`config.mk`:
```
export PLATFORM = asap7
export DESIGN_NAME = syscall_read_string
export DESIGN_NICKNAME = d
export VERILOG_FILES = /design/src/rtl/syscall_read_string_pkg.sv /design/src/rtl/syscall_read_string_byte_packer.sv /design/src/rtl/syscall_read_string.sv
export SDC_FILE = /design/constraint.sdc
export NUM_CORES = 1
export LEC_CHECK = 0
export BUFFER_PORTS_ARGS = -buffer_cell BUFx2_ASAP7_75t_R
export CAP_MARGIN = 20
export CORE_ASPECT_RATIO = 2
export CORE_MARGIN = 3
export CORE_UTILIZATION = 40
export CORNER = TC
export CTS_CLUSTER_SIZE = 20
export DETAILED_ROUTE_END_ITERATION = 8
export GPL_TIMING_DRIVEN = 0
export PLACE_DENSITY_LB_ADDON = 0.08
export SYNTH_ARGS = -nofsm -noshare
export SYNTH_HDL_FRONTEND = slang
export SYNTH_SLANG_ARGS = --single-unit
```
`constraint.sdc`:
```
# times in ps, capacitances in fF
create_clock -name clk -period 430 [get_ports clk]
set_input_delay 86 -clock clk [delete_from_list [all_inputs] [get_ports clk]]
set_output_delay 86 -clock clk [all_outputs]
set_load 2 [all_outputs]
```
`src/rtl/syscall_read_string_pkg.sv`:
```
// Shared definitions for the read-string syscall service: FSM states,
// syscall service codes and the console line terminator.
package syscall_read_string_pkg;

  typedef enum logic [1:0] {
    ST_IDLE  = 2'd0,
    ST_RECV  = 2'd1,
    ST_FLUSH = 2'd2,
    ST_DONE  = 2'd3
  } state_t;

  localparam logic [31:0] SYS_READ_STRING  = 32'd8;
  localparam logic [31:0] SYS_PRINT_STRING = 32'd4;
  localparam logic [7:0]  NEWLINE          = 8'h0A;

endpackage

```
`src/rtl/syscall_read_string_byte_packer.sv`:
```
// Little-endian byte-to-word packer: collects bytes into lanes 0..3 and
// keeps unused lanes zero so the current word doubles as a padded flush word.
module byte_packer (
  input  logic        clk,
  input  logic        rst_n,
  input  logic        clr,
  input  logic        push,
  input  logic [7:0]  din,
  output logic [31:0] word,
  output logic [31:0] merged,
  output logic        full
);

  logic [31:0] buf_q;
  logic [1:0]  lane_q;

  always_comb begin
    merged = buf_q;
    merged[{lane_q, 3'b000} +: 8] = din;
    full = (lane_q == 2'd3);
    word = buf_q;
  end

  // A push into lane 3 hands the merged word to the writer and restarts empty.
  always_ff @(posedge clk or negedge rst_n) begin
    if (!rst_n) begin
      buf_q  <= '0;
      lane_q <= '0;
    end else if (clr) begin
      buf_q  <= '0;
      lane_q <= '0;
    end else if (push) begin
      if (full) begin
        buf_q  <= '0;
        lane_q <= '0;
      end else begin
        buf_q  <= merged;
        lane_q <= lane_q + 2'd1;
      end
    end
  end

endmodule

```
`src/rtl/syscall_read_string.sv`:
```
// Read-string syscall ($v0==8): streams console bytes into word memory.
// Optional SYSCALL_ECHO_EN adds a registered echo of every accepted byte.
module syscall_read_string
  import syscall_read_string_pkg::*;
(
  input  logic        clk,
  input  logic        rst_n,
  input  logic        sys,
  input  logic [31:0] regv,
  input  logic [31:0] rega,
  input  logic [31:0] regb,
  input  logic        in_valid,
  input  logic [7:0]  in_data,
  output logic        in_ready,
  output logic        mem_we,
  output logic [31:0] mem_addr,
  output logic [31:0] mem_wdata,
  output logic        busy,
  output logic        done
`ifdef SYSCALL_ECHO_EN
  ,
  output logic        echo_valid,
  output logic [7:0]  echo_data
`endif
);

  state_t      state, state_nx;
  logic        sys_q;
  logic [31:0] addr_q, len_q, cnt_q, cnt_nx;
  logic        start, accept, is_nl, store, flush_now;
  logic [31:0] pk_word, pk_merged;
  logic        pk_full;

  assign start     = (state == ST_IDLE) && sys && !sys_q && (regv == SYS_READ_STRING);
  assign accept    = (state == ST_RECV) && in_valid;
  assign is_nl     = (in_data == NEWLINE);
  assign store     = accept && !is_nl;
  assign cnt_nx    = cnt_q + 32'd1;
  assign flush_now = (state == ST_FLUSH);

  byte_packer u_packer (
    .clk    (clk),
    .rst_n  (rst_n),
    .clr    (start || flush_now),
    .push   (store),
    .din    (in_data),
    .word   (pk_word),
    .merged (pk_merged),
    .full   (pk_full)
  );

  always_ff @(posedge clk or negedge rst_n) begin
    if (!rst_n) state <= ST_IDLE;
    else        state <= state_nx;
  end

  always_comb begin
    state_nx = state;
    in_ready = 1'b0;
    busy     = 1'b0;
    done     = 1'b0;
    case (state)
      ST_IDLE: begin
        if (start) begin
          if (regb == 32'd0)      state_nx = ST_DONE;
          else if (regb == 32'd1) state_nx = ST_FLUSH;
          else                    state_nx = ST_RECV;
        end
      end
      ST_RECV: begin
        in_ready = 1'b1;
        busy     = 1'b1;
        if (accept && (is_nl || cnt_nx == len_q - 32'd1)) state_nx = ST_FLUSH;
      end
      ST_FLUSH: begin
        busy     = 1'b1;
        state_nx = ST_DONE;
      end
      ST_DONE: begin
        done     = 1'b1;
        state_nx = ST_IDLE;
      end
      default: state_nx = ST_IDLE;
    endcase
  end

  // Lane-3 writes and the flush write never coincide: FLUSH accepts no bytes.
  always_ff @(posedge clk or negedge rst_n) begin
    if (!rst_n) begin
      sys_q     <= 1'b0;
      addr_q    <= '0;
      len_q     <= '0;
      cnt_q     <= '0;
      mem_we    <= 1'b0;
      mem_addr  <= '0;
      mem_wdata <= '0;
    end else begin
      sys_q  <= sys;
      mem_we <= 1'b0;
      if (start) begin
        addr_q <= rega;
        len_q  <= regb;
        cnt_q  <= '0;
      end
      if (store) begin
        cnt_q <= cnt_nx;
        if (pk_full) begin
          mem_we    <= 1'b1;
          mem_addr  <= addr_q;
          mem_wdata <= pk_merged;
          addr_q    <= addr_q + 32'd1;
        end
      end
      if (flush_now) begin
        mem_we    <= 1'b1;
        mem_addr  <= addr_q;
        mem_wdata <= pk_word;
      end
    end
  end

`ifdef SYSCALL_ECHO_EN
  always_ff @(posedge clk or negedge rst_n) begin
    if (!rst_n) begin
      echo_valid <= 1'b0;
      echo_data  <= '0;
    end else begin
      echo_valid <= accept;
      if (accept) echo_data <= in_data;
    end
  end
`endif

endmodule

```
# [Yosys cells after proc, flatten, opt, wreduce, memory -nomap -nowiden]
# Index checks and enable logic that the tools add are counted.
[word_totals] reg_bits=198 inputBits=108 out_inout_bits=68 elab_cells=75
[classes] addsub=5 eq_ne=10 shift=2 mux=29 reduce_logical=19
[op_table] operator="$mux W32" count=14
[op_table] operator="$add A32 B1 Y32 const B" count=2
[op_table] operator="$bwmux W32" count=1
[op_table] operator="$eq A32 B1 Y1 const B" count=1
[op_table] operator="$eq A32 B32 Y1" count=1
[op_table] operator="$eq A32 B4 Y1 const B" count=1
[op_table] operator="$logic_not A32 Y1" count=1
[op_table] operator="$shift A8 B7 Y32 const A" count=1
[op_table] operator="$shiftx A8 B7 Y32" count=1
[op_table] operator="$sub A32 B1 Y32 const B" count=1
[op_table] operator="$mux W2" count=7
[op_table] operator="$eq A8 B4 Y1 const B" count=1
[op_table] operator="$pmux W2 S4" count=1
[op_table] operator="$reduce_bool A2 Y1" count=4
[op_table] operator="$neg A5 Y7" count=1
[op_table] operator="$eq A2 B2 Y1 const B" count=3
[op_table] operator="$logic_and A1 B1 Y1" count=6
[op_table] operator="$mux W1" count=6
[op_table] operator="$reduce_and A2 Y1" count=2
[op_table] operator="$add A2 B1 Y2 const B" count=1
[op_table] operator="$eq A2 B1 Y1 const B" count=1
[op_table] operator="$logic_not A1 Y1" count=2
[op_table] operator="$logic_not A2 Y1" count=1
[op_table] operator="$logic_or A1 B1 Y1" count=2
[op_table] operator="other kinds (3)" count=3

# [Logic depth before layout (Yosys ltp)]
[depth] ltp_word=7 mapped_depth=11 depth_no_buf=9

# [Hierarchy]
# A second synthesis with hierarchy kept.
[hier_totals] cells_unflattened=1369 area_unflattened_um2=183.169
[modules_own_cells] mod="syscall_read_string" instances=1 cells_per_inst=1121 area_per_inst_um2=150.990 seq_area_each_um2=62.169
[modules_own_cells] mod="byte_packer" instances=1 cells_per_inst=248 area_per_inst_um2=32.178 seq_area_each_um2=12.889

# [Worst setup path before layout]
# No wires, ideal clock.
[synth_timing] kind="register -> register" from="register cnt_q[0]" to="register state[1]" setup_time_ps=18.7 arrival_time_ps=454.2 required_time_ps=411.3 slack_ps=-42.9 stages_incl_launch_ff=12 path_buffers=2 period_less_slack_ps=472.9 path_cell_list="DFFASRHQNx1 -> OR5x1 -> BUFx2 -> OR4x1 -> BUFx2 -> OR3x1 -> XOR2x2 -> XNOR2x2 -> OR4x1 -> OR5x1 -> OAI21x1 -> AND2x2"
[synth_via] elab_chain_cells=6
[synth_lines] element="start, declared" line="syscall_read_string.sv:29" source="logic [31:0] addr_q, len_q, cnt_q, cnt_nx;"
[synth_lines] element="start signal, assigned" line="syscall_read_string.sv:106" source="cnt_q <= cnt_nx;"
[synth_lines] element="$add A32 B1 Y32" line="syscall_read_string.sv:38" source="assign cnt_nx = cnt_q + 32'd1;"
[synth_lines] element="$eq A32 B32 Y1" line="syscall_read_string.sv:73" source="if (accept && (is_nl || cnt_nx == len_q - 32'd1)) state_nx = ST_FLUSH;"
[synth_lines] element="$logic_or A1 B1 Y1" line="syscall_read_string.sv:73"
[synth_lines] element="$logic_and A1 B1 Y1" line="syscall_read_string.sv:73"
[synth_lines] element="$ne A2 B1 Y1 (no line)"
[synth_lines] element="$reduce_and A2 Y1 (no line)"
[synth_lines] element="end signal, assigned" line="syscall_read_string.sv:54" source="else state <= state_nx;"
[synth_lines] element="end, declared" line="syscall_read_string.sv:27" source="state_t state, state_nx;"
# No other way between the ends.
# A chain may end at the register's enable or synchronous reset.

# [Worst setup path after layout]
[layout_timing] from="register addr_q[3]" to="register addr_q[31]"
[layout_via] elab_chain_cells=3
[layout_lines] element="start, declared" line="syscall_read_string.sv:29"
[layout_lines] element="start signal, assigned" line="syscall_read_string.sv:101" source="addr_q <= rega;"
[layout_lines] element="start signal, assigned" line="syscall_read_string.sv:111" source="addr_q <= addr_q + 32'd1;"
[layout_lines] element="$add A32 B1 Y32" line="syscall_read_string.sv:111"
[layout_lines] element="$mux W32" line="syscall_read_string.sv:107" source="if (pk_full) begin"
[layout_lines] element="$mux W32" line="syscall_read_string.sv:105" source="if (store) begin"
# No other way between the ends.

==> run metrics <==
Via Count 12400; DP Wirelength 3760 um; remaining antenna violation count 0; Worst-Margin Slew between 150 and 200 ps; io pins 176; worst hold-check path type primary input to register; starting density of the core 0.406; synthesized area between 150 and 200 um2; WL M2 around 1600 um; Slew Limit Fails 0; CP endpoint kind register; cell area after layout 202 um2; gp weighted congestion 0.575; placed instance count 1702; headroom to the max-slew limit 0.483; Core Util, Final 0.509; fmax between 2 and 2.5 GHz; startpoint types register; vias per cell 6.95; leakage power 0.165 uW; Placement Rows 104; vias in the first global route 11600; Worst IR Drop VDD 0.00486 V; commonest cells after routing, fill and taps aside BUFx2, DFFASRHQNx1, TIEHIx1, INVx1, AO21x1; area of the core 397 um2; Worst-path clk slew 15 ps; Tot Pwr around 2300 uW; All-Layer GR Usage 0.0824; worst skew pair latency between 80 and 90 ps; diode count 0; placed inst area around 190 um2; DRC viols 0; Crit Path Class register to register; Final Hold Fails 0; Die ar. 694 um2; M3 wire len ~2600 um; Clock Tree Buf Depth 2; r2r setup slk -28 ps; Seq/Total Area, Yosys 0.466; crit path DAT between 500 and 600 ps; Req. time, crit path 489 ps; status finished with violations; most common cell after layout, fill and taps aside BUFx2; port bufs around 180; synth unique cells 30; Avg WL per Cell 2.70 um; clk root buf BUFx8; first-pass GRT wire length 7070 um; post-synthesis cell count 1120; CTS H-tree depth 4; count of non-filler cells in the finished layout 1789; Critical Path Fanout Max 4; post-route clock period utilization 1.06; WL final 4840 um; RSZ-0062 raised after global routing yes; Initial DRT Pass Iterations 4; largest net degree at the start of global routing 78; # clock sinks ~200; crit path time final approximately 460 ps; PwrDens 11300 nW/um2; CTS tree done; Final #Nets 1677; Ys Warns 1; clk_skew 9.65 ps; M4 Wirelength around 470 um; #FFs+latches synth 198; remaining global-route overflow 0; failing checks setup timing; CTS buffer count 17; Setup-failing EPs final 6; die width about 20 um; Max Cap Viol 0; Synth Area per Inst 0.144 um2; Setup TNS -103 ps; area grow syn2layout 25.5%; Final WS setup -27.7 ps; share of post-route cells with drive strength above 1 0.350; chip height 34.4 um; initial DRC count 232
## worst max-delay path, stage by stage (launching register included)
cell	delay [ps]
DFFASRHQNx1	72
OR5x2	65
OR5x1	57
OR3x1	37
OR4x2	48
OR5x1	45
OR3x1	41
OA21x2	30
OAI21x1	11
OA211x2	28
## final timing paths
| path | start | to | cells past startpoint |
|---|---|---|---|
| max | addr_q[3] | addr_q[31] | 9 |
| min | sys | sys_q | 1 |
| max reg2reg | addr_q[3] | addr_q[31] | 9 |
| min reg2reg | mem_wdata[25] | mem_wdata[25] | 1 |
| max in group asynchronous | rst_n | u_packer.word[18] | 4 |
| min in group asynchronous | rst_n | len_q[25] | 2 |
## cells in the mapped netlist
cell | number | share of area
DFFASRHQNx1 | 198 | 0.47
INVx1 | 136 | 0.037
AO21x1 | 130 | 0.071
OA21x2 | 82 | 0.052
NOR2x1 | 67 | 0.036
BUFx2 | 57 | 0.026
XNOR2x2 | 54 | 0.054
NAND2x1 | 53 | 0.029
OR3x1 | 47 | 0.026
OR4x1 | 40 | 0.025
AND3x1 | 37 | 0.020
OAI21x1 | 33 | 0.024
AO32x1 | 28 | 0.020
AND2x2 | 22 | 0.012
OR2x2 | 21 | 0.011
XOR2x2 | 20 | 0.020
OA211x2 | 19 | 0.014
AND4x1 | 18 | 0.011
OR5x1 | 18 | 0.013
AOI21x1 | 15 | 0.011
AND5x1 | 4 | 0.0029
OA222x2 | 4 | 0.0043
OAI22x1 | 4 | 0.0036
NAND3x1 | 3 | 0.0030
NOR3x1 | 3 | 0.0030
AO221x1 | 2 | 0.0018
AOI22x1 | 2 | 0.0018
AO211x2 | 1 | 0.0014
AO22x1 | 1 | 0.00081
TIEHIx1 | 1 | 0.00027
## metal layers
layer  track usage  vias to the layer above  share of wire
M6               0                        0              0
M4          0.0330                      130          0.096
M1               -                     4568              -
M2           0.155                     7087           0.32
M7               0                        -              0
M5          0.0314                        0          0.054
M3           0.179                      648           0.53
## power breakdown
group          switching, uW  internal, uW
registers               79.7           683
logic                    521           451
clock network            227           317
total                    828          1450
## metrics by stage
step / hold slack, ps / setup slack, ps
finish: 7.95 / -27.7
global route: 3.29 / -35.6
CTS: 4.64 / -31.8
global placement: 57.6 / -91.2
detailed placement: 58.3 / -92.7
floorplan: 56.0 / -27.9
## sequential cells by signal, summed over array words and instances (netlist names)
signal and count:
u_packer.word 32, u_packer.lane_q 2, cnt_q 32, mem_wdata 32, addr_q 32, state 2, sys_q 1, mem_addr 32
len_q 32, mem_we 1
## final cells by class
class	count	area, um2
Buffer	55	4.27
Clock buffer	22	6.27
Clock inverter	9	0.787
Fill cell	2278	195
Inverter	136	5.96
Multi-Input combinational cell	728	76.4
Sequential cell	198	75.1
Tap cell	208	6.07
Tie cell	198	8.66
Timing Repair Buffer	235	18.8
## kinds of logic after synthesis
group | count (synthesis) | share of synthesized area
xor+xnor | 74 | 0.0736
flops | 198 | 0.466
simple gates | 333 | 0.193
compound gates | 321 | 0.205
buf+inv | 193 | 0.0627
other cells | 1 | 0.000271
## repair_timing
item,in CTS,in global routing
resized for setup,14,7
endpoints found under the hold margin,3,0
hold buffers,1,0
cloned,0,0
setup buffers,37,21
endpoints found under the setup margin,28,58
pin swaps,19,14
Note: power is estimated with default switching activity, not from simulation.
